--- config.mk ---
export PLATFORM = ihp-sg13g2
export DESIGN_NAME = reduce8_arbiter
export DESIGN_NICKNAME = d
export VERILOG_FILES = /design/src/rtl/reduce8_pkg.sv /design/src/rtl/reduce8.sv /design/src/rtl/reduce8_arbiter.sv
export SDC_FILE = /design/constraint.sdc
export NUM_CORES = 1
export LEC_CHECK = 0
export BUFFER_PORTS_ARGS = -buffer_cell sg13g2_buf_2
export CORE_UTILIZATION = 30
export CTS_CLUSTER_DIAMETER = 150
export CTS_CLUSTER_SIZE = 6
export DETAILED_ROUTE_END_ITERATION = 12
export GPL_ROUTABILITY_DRIVEN = 1
export PLACE_DENSITY_LB_ADDON = 0.2
export SLEW_MARGIN = 30
export SYNTH_ARGS = -nofsm -noshare
export SYNTH_HDL_FRONTEND = slang
export SYNTH_HIERARCHICAL = 1
export SYNTH_SLANG_ARGS = --single-unit
--- constraint.sdc ---
create_clock -name clk -period 1.9 [get_ports clk]
set_input_delay 0.095 -clock clk [delete_from_list [all_inputs] [get_ports clk]]
set_output_delay 0.095 -clock clk [all_outputs]
set_load 0.01 [all_outputs]
--- src/rtl/reduce8_pkg.sv ---
// ============================================================================
// Module      : reduce8_pkg
// Description : Shared types and constants for the reduce8 arbiter slice.
// Revision    : 1.0 - initial release
// ============================================================================
`default_nettype none

package reduce8_pkg;

  localparam int REDUCE_W = 8;

  typedef enum logic [1:0] {
    OP_AND  = 2'b00,
    OP_OR   = 2'b01,
    OP_XOR  = 2'b10,
    OP_NAND = 2'b11
  } reduce_op_t;

  typedef enum logic [0:0] {
    ARB_IDLE = 1'b0,
    ARB_HOLD = 1'b1
  } arb_state_t;

endpackage

`default_nettype wire

--- src/rtl/reduce8.sv ---
// ============================================================================
// Module      : reduce8
// Description : Combinational 8-bit AND/OR/NAND reduction; the XOR (parity)
//               leg exists only when REDUCE8_XOR_EN is defined.
// Revision    : 1.0 - initial release
// ============================================================================
`default_nettype none

module reduce8
  import reduce8_pkg::*;
(
  input  logic [REDUCE_W-1:0] a,
  input  logic [1:0]          op,
  output logic                y,
  output logic                err
);

  always_comb begin
    y   = 1'b0;
    err = 1'b0;
    case (reduce_op_t'(op))
      OP_AND:  y = &a;
      OP_OR:   y = |a;
      OP_NAND: y = ~(&a);
      OP_XOR: begin
`ifdef REDUCE8_XOR_EN
        y = ^a;
`else
        // Unsupported in this build: flag it and keep y at 0.
        err = 1'b1;
`endif
      end
      default: begin
        y   = 1'b0;
        err = 1'b0;
      end
    endcase
  end

endmodule

`default_nettype wire

--- src/rtl/reduce8_arbiter.sv ---
// ============================================================================
// Module      : reduce8_arbiter
// Description : Round-robin arbiter sharing one reduce8 unit between NREQ
//               requesters; registered, id-tagged result. XOR op is enabled
//               by the REDUCE8_XOR_EN macro.
// Revision    : 1.0 - initial release
// ============================================================================
`default_nettype none

module reduce8_arbiter
  import reduce8_pkg::*;
#(
  parameter  int NREQ = 4,
  localparam int IDW  = $clog2(NREQ)
) (
  input  logic                   clk,
  input  logic                   reset_n,
  input  logic [NREQ-1:0]        req_valid,
  output logic [NREQ-1:0]        req_ready,
  input  logic [NREQ*8-1:0]      req_data,
  input  logic [NREQ*2-1:0]      req_op,
  output logic                   rsp_valid,
  input  logic                   rsp_ready,
  output logic                   rsp_y,
  output logic [IDW-1:0]         rsp_id,
  output logic [REDUCE_W-1:0]    rsp_data,
  output logic                   rsp_err
);

  localparam logic [0:0] ST_IDLE = ARB_IDLE;
  localparam logic [0:0] ST_HOLD = ARB_HOLD;

  logic [0:0]          r_state;
  logic [IDW-1:0]      r_ptr;
  logic                r_y;
  logic [IDW-1:0]      r_id;
  logic [REDUCE_W-1:0] r_data;
  logic                r_err;

  logic                w_can_accept;
  logic                w_found;
  logic [IDW-1:0]      w_win;
  logic [IDW:0]        w_scan;
  logic [IDW-1:0]      w_cand;
  logic                w_xfer;
  logic [REDUCE_W-1:0] w_sel_data;
  logic [1:0]          w_sel_op;
  logic                w_y;
  logic                w_err;

  // Gating with reset_n keeps grants low for the whole reset assertion.
  assign w_can_accept = reset_n && ((r_state == ST_IDLE) || rsp_ready);

  always_comb begin
    w_found = 1'b0;
    w_win   = '0;
    w_scan  = '0;
    w_cand  = '0;
    for (int k = 0; k < NREQ; k++) begin
      w_scan = {1'b0, r_ptr} + (IDW+1)'(k);
      if (w_scan >= (IDW+1)'(NREQ)) begin
        w_scan = w_scan - (IDW+1)'(NREQ);
      end
      w_cand = w_scan[IDW-1:0];
      if (!w_found && req_valid[w_cand]) begin
        w_found = 1'b1;
        w_win   = w_cand;
      end
    end
  end

  assign w_xfer    = w_can_accept && w_found;
  assign req_ready = w_xfer ? (NREQ'(1) << w_win) : '0;

  assign w_sel_data = req_data[w_win*REDUCE_W +: REDUCE_W];
  assign w_sel_op   = req_op[w_win*2 +: 2];

  reduce8 u_reduce8 (
    .a   (w_sel_data),
    .op  (w_sel_op),
    .y   (w_y),
    .err (w_err)
  );

  always_ff @(posedge clk or negedge reset_n) begin
    if (!reset_n) begin
      r_state <= ST_IDLE;
      r_ptr   <= '0;
      r_y     <= 1'b0;
      r_id    <= '0;
      r_data  <= '0;
      r_err   <= 1'b0;
    end else if (w_xfer) begin
      r_state <= ST_HOLD;
      r_ptr   <= (w_win == IDW'(NREQ-1)) ? '0 : w_win + IDW'(1);
      r_y     <= w_y & ~w_err;
      r_id    <= w_win;
      r_data  <= w_sel_data;
      r_err   <= w_err;
    end else if ((r_state == ST_HOLD) && rsp_ready) begin
      r_state <= ST_IDLE;
    end
  end

  assign rsp_valid = (r_state == ST_HOLD);
  assign rsp_y     = r_y;
  assign rsp_id    = r_id;
  assign rsp_data  = r_data;
  assign rsp_err   = r_err;

endmodule

`default_nettype wire

==> results.ini, run 1 <==
[outcome]
status=finished clean

[sta]
drv_fanout=0
rsz0062_at_grt=no
fin_crit_sh_pct=88.1
skew_ps=5.62
slew_headroom_pct=90.4
hold_violations=0
finalSetupTns_ps=0
fmax_ghz=0.598
setup_viol=0
final.min_clock_period_ps=1670
worstMarginPinSlew_ps=240
finalMaxSlewViolations=0

[logic_synthesis]
synth_fp_nets=132
yosys_warnings=4
synth_compound_gate_area_share_pct=9.87
syn_avg_cell_area_um2=21.2
synth_comb_area_leader=multiplexers
synth_top_cell_area_share_pct=40.8
syn_area_um2=1800
synth_xor_area_share_pct=0.806
post-synth-top-area-cell=dfrbpq_1
synth.area.mux_share_pct=30.2
synth.top_cells.by_area=dfrbpq_1, mux4_1, mux2_1
ys_types=27
yosys.area_share.simple_pct=11.5
yosysSeqAreaShare_pct=40.8
synth_seq_cells=15
synthCells=85

[final_layout]
syn2layout_area_growth_pct=35.9
drive_gt1_share_pct=47.2
finalInstanceArea_um2=2450
num_antenna_cells=0
finish.net_count=207

[clock_tree]
cts_setup_buffers=0
postCtsHoldBufs=0
cts.sinks=15
cts-buffers-inserted=5
path_clk_slew_ps=40
cts_resized=0
tritoncts=built
clock_latency_ps=180
clockBufferDepth=2
root_buffer=buf_4
htree_num_levels=2

[critical_path]
start_kind=register
max_stage_delay_ps=200
slowest_stage=dfrbpq_1
required_ps=1950
cp.arrival_ps=1720
path_cells=inv_2 > a221oi_1 > o21ai_1 > buf_2 > buf_1 > mux4_1 > nand4_1 > or3_1 > a22oi_1 > nand2b_1 > o21ai_1
crit_type=reg -> reg
path_max_fanout=8
path_buf_inv=3
critPathTopFamily=compound AO/OA/AOI/OAI gates
critPathCaptureType=register
cp_common_cell=o21ai_1

[global_route]
antenna_found_initial=0
grt_pass1_wl_mm=6.71
overflow=0
grt_max_degree=9
grt_use_total_pct=5.09
grt_pass1_vias=1000

[die]
die_area_um2=12700
ios=64
start_util_pct=31.0
die_x_um=112
rows=20
core_region_area_um2=5810
num_tap_cells=0
die_y_um=112

[routing]
wirelength_mm=4.49
drtIter0Drc=22
antenna_left=0
via_per_inst=5.44
drc_errors=0
drt_pass1_iterations=4
vias=865
wl_per_cell_um=28.2

[power_and_ir_drop]
leakagePower_nw=223
power_density_nw_per_um2=596
peakVddDrop_mv=3.15

[placed_design]
port_buffers=63
dpl.hpwl_mm=3.97
place.gp.congestion=0.592
place_area_um2=2370

[hold_path]
min_path_type=in -> reg

[flow_run]
maxCapViolCount=0

## power breakdown
group / switching [W] / internal [W]
sequential: 0.0000514 / 0.000614
clock: 0.0000731 / 0.0000978
combinational: 0.000261 / 0.000362
## state kept, by name (all words and copies together) (netlist names)
signal	flops
r_ptr	2
rsp_id	2
rsp_valid	1
rsp_data	8
rsp_err	1
rsp_y	1
## layer usage
layer	GRT usage (%)	share of wire [%]	wire length, um	vias to the layer above
Metal3	7.66	42	1890	0
Metal5	0	0	0	-
Metal1	-	-	-	495
Metal4	0	0	0	0
Metal2	13.4	58	2600	370
## layout make-up
cell class | instances | area, um2
fillers | 372 | 3360
multi-input cells | 58 | 943
flip-flops and latches | 15 | 735
repair buffers | 74 | 655
clock buffers | 5 | 72.6
inverters | 6 | 36.3
clock inverters | 1 | 5.44
## synth_stat cells
library cell,number
o21ai_1,7
xnor2_1,1
and2_1,1
inv_2,2
nand3b_1,1
a221oi_1,2
a21oi_1,2
dfrbpq_1,15
buf_4,1
mux4_1,10
nor4_1,3
or3_1,1
a21o_1,1
a22oi_1,1
a21oi_2,2
nor3_1,4
buf_1,1
nand4_1,2
buf_2,2
nand2b_1,3
nor2_1,1
mux2_1,9
nand2_1,4
buf_8,2
inv_1,4
nor2b_1,2
a21o_2,1
## final timing paths
kind	cells after the start	to	from	slack [ps]
max in group asynchronous	2	rsp_valid	reset_n	1510
max	11	rsp_y	r_ptr[0]	230
min	3	rsp_valid	rsp_ready	120
min in group asynchronous	1	rsp_err	reset_n	130
max reg2reg	11	rsp_y	r_ptr[0]	230
min reg2reg	2	rsp_y	rsp_y	290
## cell families after synthesis
kind of cell / after synthesis
AO/OA/AOI/OAI: 16
XOR/XNOR: 1
multiplexers: 19
buffers and inverters: 12
AND/OR/NAND/NOR: 22
flip-flops: 15
## through the flow
step           cells  setup WS (ps)  power (W)  hold WS [ps]  util (%)
3_3_place_gp     153            304    0.00130           277      40.8
4_1_cts          159            216    0.00148           114      42.2
2_1_floorplan     85            478    0.00111           192         -
5_1_grt          159           8.24    0.00156           124      42.2
3_5_place_dp     153            228    0.00131           278      40.8
6_report         159            226    0.00146           119      42.2
## layout by cell type, fill, tap and decap left out
cell,n
buf_2,65
nor4_1,3
nand4_1,2
nor2b_1,2
nand2_1,4
buf_1,9
o21ai_1,7
dfrbpq_1,15
nor2_1,1
and2_1,1
inv_2,2
nand2b_1,3
a22oi_1,1
a21o_1,1
or3_1,1
mux4_1,10
nand3b_1,1
a21o_2,1
mux2_1,9
xnor2_1,1
buf_4,5
inv_1,5
a21oi_1,2
a221oi_1,2
a21oi_2,2
nor3_1,4
## worst reg2reg max path: stages (launching register included)
cell      delay, ps
dfrbpq_1        200
inv_2            50
a221oi_1        160
o21ai_1         110
buf_2           150
buf_1           150
mux4_1          180
nand4_1         170
or3_1           170
a22oi_1          80
nand2b_1         70
o21ai_1          70
(Power assumes the default switching activity.)
==> run 2, diff against run 1 <==
Settings changed: CORE_ASPECT_RATIO from default to 1.4.
==> run 2 against run 1 <==
  * Final cell count fell by 1.9%
  * Combinational power increased by 1%
  * Worst hold slack got worse by 14 ps
  * Total power rose by 0.39%
  * Critical path type unchanged
  * Wire length increased by 5.1%
==> results.ini, run 2 (same netlist as run 1, synthesis figures left out) <==
[outcome]
status=finished clean

[die]
core_region_area_um2=5630
die_area_um2=12700
num_tap_cells=0
start_util_pct=32.0
rows=23
ios=64
die_y_um=127
die_x_um=100

[global_route]
grt_use_total_pct=5.49
gr-usage-metal4_pct=0
antenna_found_initial=0
grt_pass1_vias=1022
busiest_layer=Metal2
overflow=0
grt_use_metal2_pct=14.1
grt_pass1_wl_mm=7.11
gr-usage-metal3_pct=8.42
grt_max_degree=9

[routing]
drc_errors=0
drt_pass1_iterations=4
via_per_inst=5.70
dr_wl_metal3_mm=1.94
wirelength_metal2_mm=2.69
antenna_left=0
metal4WireLength_um=86
wl_per_cell_um=30.3
wirelength_mm=4.72
drtIter0Drc=48
vias=889

[critical_path]
reg2reg_to=rsp_y
setup.worst_path.start=r_ptr[1]
start_kind=register
critPathCaptureType=register
rrSetupSlack_ps=290
critPathCapture=rsp_y
path_max_fanout=8
reg2reg_depth=9
required_ps=1950
cp.arrival_ps=1670
r2r-start=r_ptr[1]
crit_type=reg -> reg

[sta]
setup_viol=0
skew_ps=4.01
final.min_clock_period_ps=1610
holdWs_ps=105
worstMarginPinSlew_ps=287
finalMaxSlewViolations=0
rsz0062_at_grt=no
slew_headroom_pct=88.6
finalSetupTns_ps=0
fin_crit_sh_pct=84.8
fmax_ghz=0.621
drv_fanout=0
hold_violations=0

[final_layout]
largest_reg_flops=8
layout_commonest_cell=buf_2
drive_gt1_share_pct=47.4
syn2layout_area_growth_pct=35.3
finish.net_count=204
mostFrequentLayoutCells=buf_2, dfrbpq_1, mux4_1
num_antenna_cells=0

[clock_tree]
cts-buffers-inserted=5
cts_setup_buffers=0
clockBufferDepth=2
path_clk_slew_ps=40
tritoncts=built
clock_latency_ps=180
postCtsHoldBufs=0
cts_resized=0
cts.sinks=15
htree_num_levels=2
root_buffer=buf_4

[placed_design]
place.gp.congestion=0.611
port_buffers=63
dpl.hpwl_mm=4.14

[power_and_ir_drop]
leakagePower_nw=214
power_density_nw_per_um2=601
peakVddDrop_mv=2.86

[hold_path]
min_path_type=in -> async

[flow_run]
maxCapViolCount=0

## run 2: cell types whose count changed in the layout (fill, tap and decap cells not counted), sizes merged
cell / change
buf: -3
## run 2: metrics by stage
stage / utilization (%) / cells / total power, W / worst slack, ps / area [um2]
floorplan: - / 85 / 0.00111 / 478 / 1800
global placement: 41.9 / 150 / 0.00130 / 382 / 2360
detailed placement: 41.9 / 150 / 0.00131 / 306 / 2360
CTS: 43.3 / 156 / 0.00148 / 284 / 2440
global route: 43.3 / 156 / 0.00155 / 133 / 2440
finish: 43.3 / 156 / 0.00146 / 289 / 2440
## run 2: critical path: stages (launching register included)
cell and delay [ps]:
dfrbpq_1 230, a21oi_2 70, o21ai_1 150, a21o_2 250, mux4_1 230, nand4_1 150
or3_1 170, a22oi_1 90, nand2b_1 70, o21ai_1 70
## run 2: metal layers
layer	up-vias	share of wire, %
Metal5	-	0
Metal4	0	1.8
Metal2	378	57
Metal1	486	-
Metal3	25	41
## run 2: worst min-delay path by stage
stage | end | slack, ps | depth (start not counted)
after global placement | rsp_y | 280 | 2
final | rsp_y | 100 | 1
after global routing | rsp_y | 100 | 1
after floorplan | r_ptr[0] | 190 | 0
after CTS | rsp_y | 100 | 1
after detailed placement | rsp_y | 280 | 2
## run 2: final cells by class
| cell class | instances | area (um2) |
|---|---|---|
| Multi-Input combinational cell | 58 | 943 |
| Inverter | 6 | 36.3 |
| Fill cell | 354 | 3200 |
| Clock buffer | 5 | 72.6 |
| Timing Repair Buffer | 71 | 646 |
| Sequential cell | 15 | 735 |
| Clock inverter | 1 | 5.44 |
## run 2: report_power, final
| part | total (W) | switching (W) | internal [W] |
|---|---|---|---|
| Combinational | 0.000629 | 0.000263 | 0.000367 |
| Sequential | 0.000665 | 0.0000505 | 0.000614 |
| Clock | 0.000171 | 0.0000728 | 0.0000977 |
==> run 3, diff against run 2 <==
Clock period 1.9 ns to 1.5 ns, I/O delays scaled along.
==> run 3 against run 2 <==
  * The flow now finishes with violations (negative setup slack)
  * Utilization grew 2.4 points
  * Total power rose by 33%
  * Count of clock-buffer cells in the layout unchanged
  * Cell area grew 5.5%
  * Largest cell class unchanged
  * Critical endpoint unchanged
==> results.ini, run 3 (same netlist as run 1, synthesis figures left out) <==
[routing]
drtIter0Drc=39
vias=957
wl_per_cell_um=28.5
drc_errors=0
drt_pass1_iterations=4
antenna_left=0
wirelength_mm=4.88
via_per_inst=5.60

[die]
die_area_um2=12700
die_x_um=100
num_tap_cells=0
die_y_um=127
core_region_area_um2=5630
rows=23
ios=64
start_util_pct=32.0

[clock_tree]
htree_num_levels=2
tritoncts=built
root_buffer=buf_4
clock_latency_ps=180
clockBufferDepth=2
path_clk_slew_ps=40
cts.sinks=15
postCtsHoldBufs=0
cts-buffers-inserted=5

[final_layout]
finish.net_count=219
layout_commonest_cell=buf_2
fillCellCount=354
largest_reg_flops=8
num_antenna_cells=0
multi_input_area_um2=943
final_util_pct=45.7
syn2layout_area_growth_pct=42.8
seq_area_um2=738
mostFrequentLayoutCells=buf_2, buf_1, dfrbpq_1
drive_gt1_share_pct=46.8

[flow_run]
maxCapViolCount=0

[critical_path]
path_max_fanout=5
slowest_stage=mux4_1
cp_common_cell=o21ai_1
max_stage_delay_ps=220
start_kind=register
critPathCaptureType=register
required_ps=1550
crit_type=reg -> reg
path_cells=a21oi_2 > o21ai_1 > a21o_2 > buf_8 > mux4_1 > nand4_1 > or3_1 > a22oi_1 > nand2b_1 > o21ai_1
cp.arrival_ps=1620

[global_route]
grt_use_total_pct=5.55
grt_pass1_vias=1094
grt_pass1_wl_mm=7.31
overflow=0
grt_max_degree=9
antenna_found_initial=0

[sta]
finalSetupTns_ps=-67.1
fmax_ghz=0.638
skew_ps=4.25
worst_slack_ps=-67.1
worstMarginPinSlew_ps=293
finalMaxSlewViolations=0
final.min_clock_period_ps=1570
hold_violations=0
slew_headroom_pct=88.3
setup_viol=1
drv_fanout=0
rsz0062_at_grt=yes
fin_crit_sh_pct=104

[power_and_ir_drop]
fin_total_pwr_w=0.00194
peakVddDrop_mv=3.06
leakagePower_nw=206
power_density_nw_per_um2=755

[outcome]
status=finished, violations left
violations=negative setup slack

[placed_design]
port_buffers=63
place.gp.congestion=0.598
dpl.hpwl_mm=4.28

[hold_path]
min_path_type=in -> reg

==> run 3: cell types whose count changed in the layout (fill, tap and decap cells not counted), sizes merged <==
cell / delta
buf: +15
==> run 3: cell type report <==
class / instances / area share [%]
clock buffers: 5 / 2.82
inverters: 6 / 1.41
clock inverters: 1 / 0.212
flip-flops and latches: 15 / 28.7
repair buffers: 86 / 30.2
multi-input cells: 58 / 36.7
==> run 3: per-stage QoR <==
| step | area, um2 | cells | hold WS [ps] | setup slack, ps |
|---|---|---|---|---|
| floorplan | 1800 | 85 | 172 | 77.6 |
| global placement | 2450 | 162 | 276 | -7.85 |
| detailed placement | 2450 | 162 | 277 | -104 |
| CTS | 2560 | 170 | 93.6 | -46.5 |
| global route | 2570 | 171 | 91.3 | -201 |
| finish | 2570 | 171 | 95.1 | -67.1 |
==> run 3: what timing repair did <==
item | in CTS | in global routing
pin swaps | 4 | 3
resized for setup | 2 | 1
setup buffers | 2 | 1
setup endpoints to repair | 1 | 1
==> run 3: where the power goes <==
part / switching (W) / internal, W
Combinational: 0.000356 / 0.000524
Sequential: 0.0000621 / 0.000783
Clock: 0.0000940 / 0.000124
Total: 0.000512 / 0.00143
==> run 3: per-layer routing <==
metal / up-vias / wire length (um) / track usage (%)
Metal5: - / 0 / 0
Metal4: 0 / 105 / 0
Metal3: 25 / 2000 / 8.30
Metal2: 413 / 2770 / 14.5
Metal1: 519 / - / -
==> run 3: worst max-delay path, delay by kind of cell, from the launching register on <==
family | cells | cell delay [ps]
and+or+nand+nor | 3 | 400
AOI/OAI and AO/OA | 5 | 520
buffers and inverters | 1 | 90
muxes | 1 | 220
DFF | 1 | 210
==> run 3: final timing paths <==
kind | start | depth (start not counted) | to | slack [ps]
setup reg to reg | r_ptr[1] | 10 | rsp_y | -70
max in group asynchronous | reset_n | 2 | rsp_y | 1110
setup / recovery | r_ptr[1] | 10 | rsp_y | -70
hold / removal | rsp_ready | 3 | rsp_valid | 100
min in group asynchronous | reset_n | 1 | rsp_err | 110
hold reg to reg | rsp_id[1] | 2 | rsp_id[1] | 280
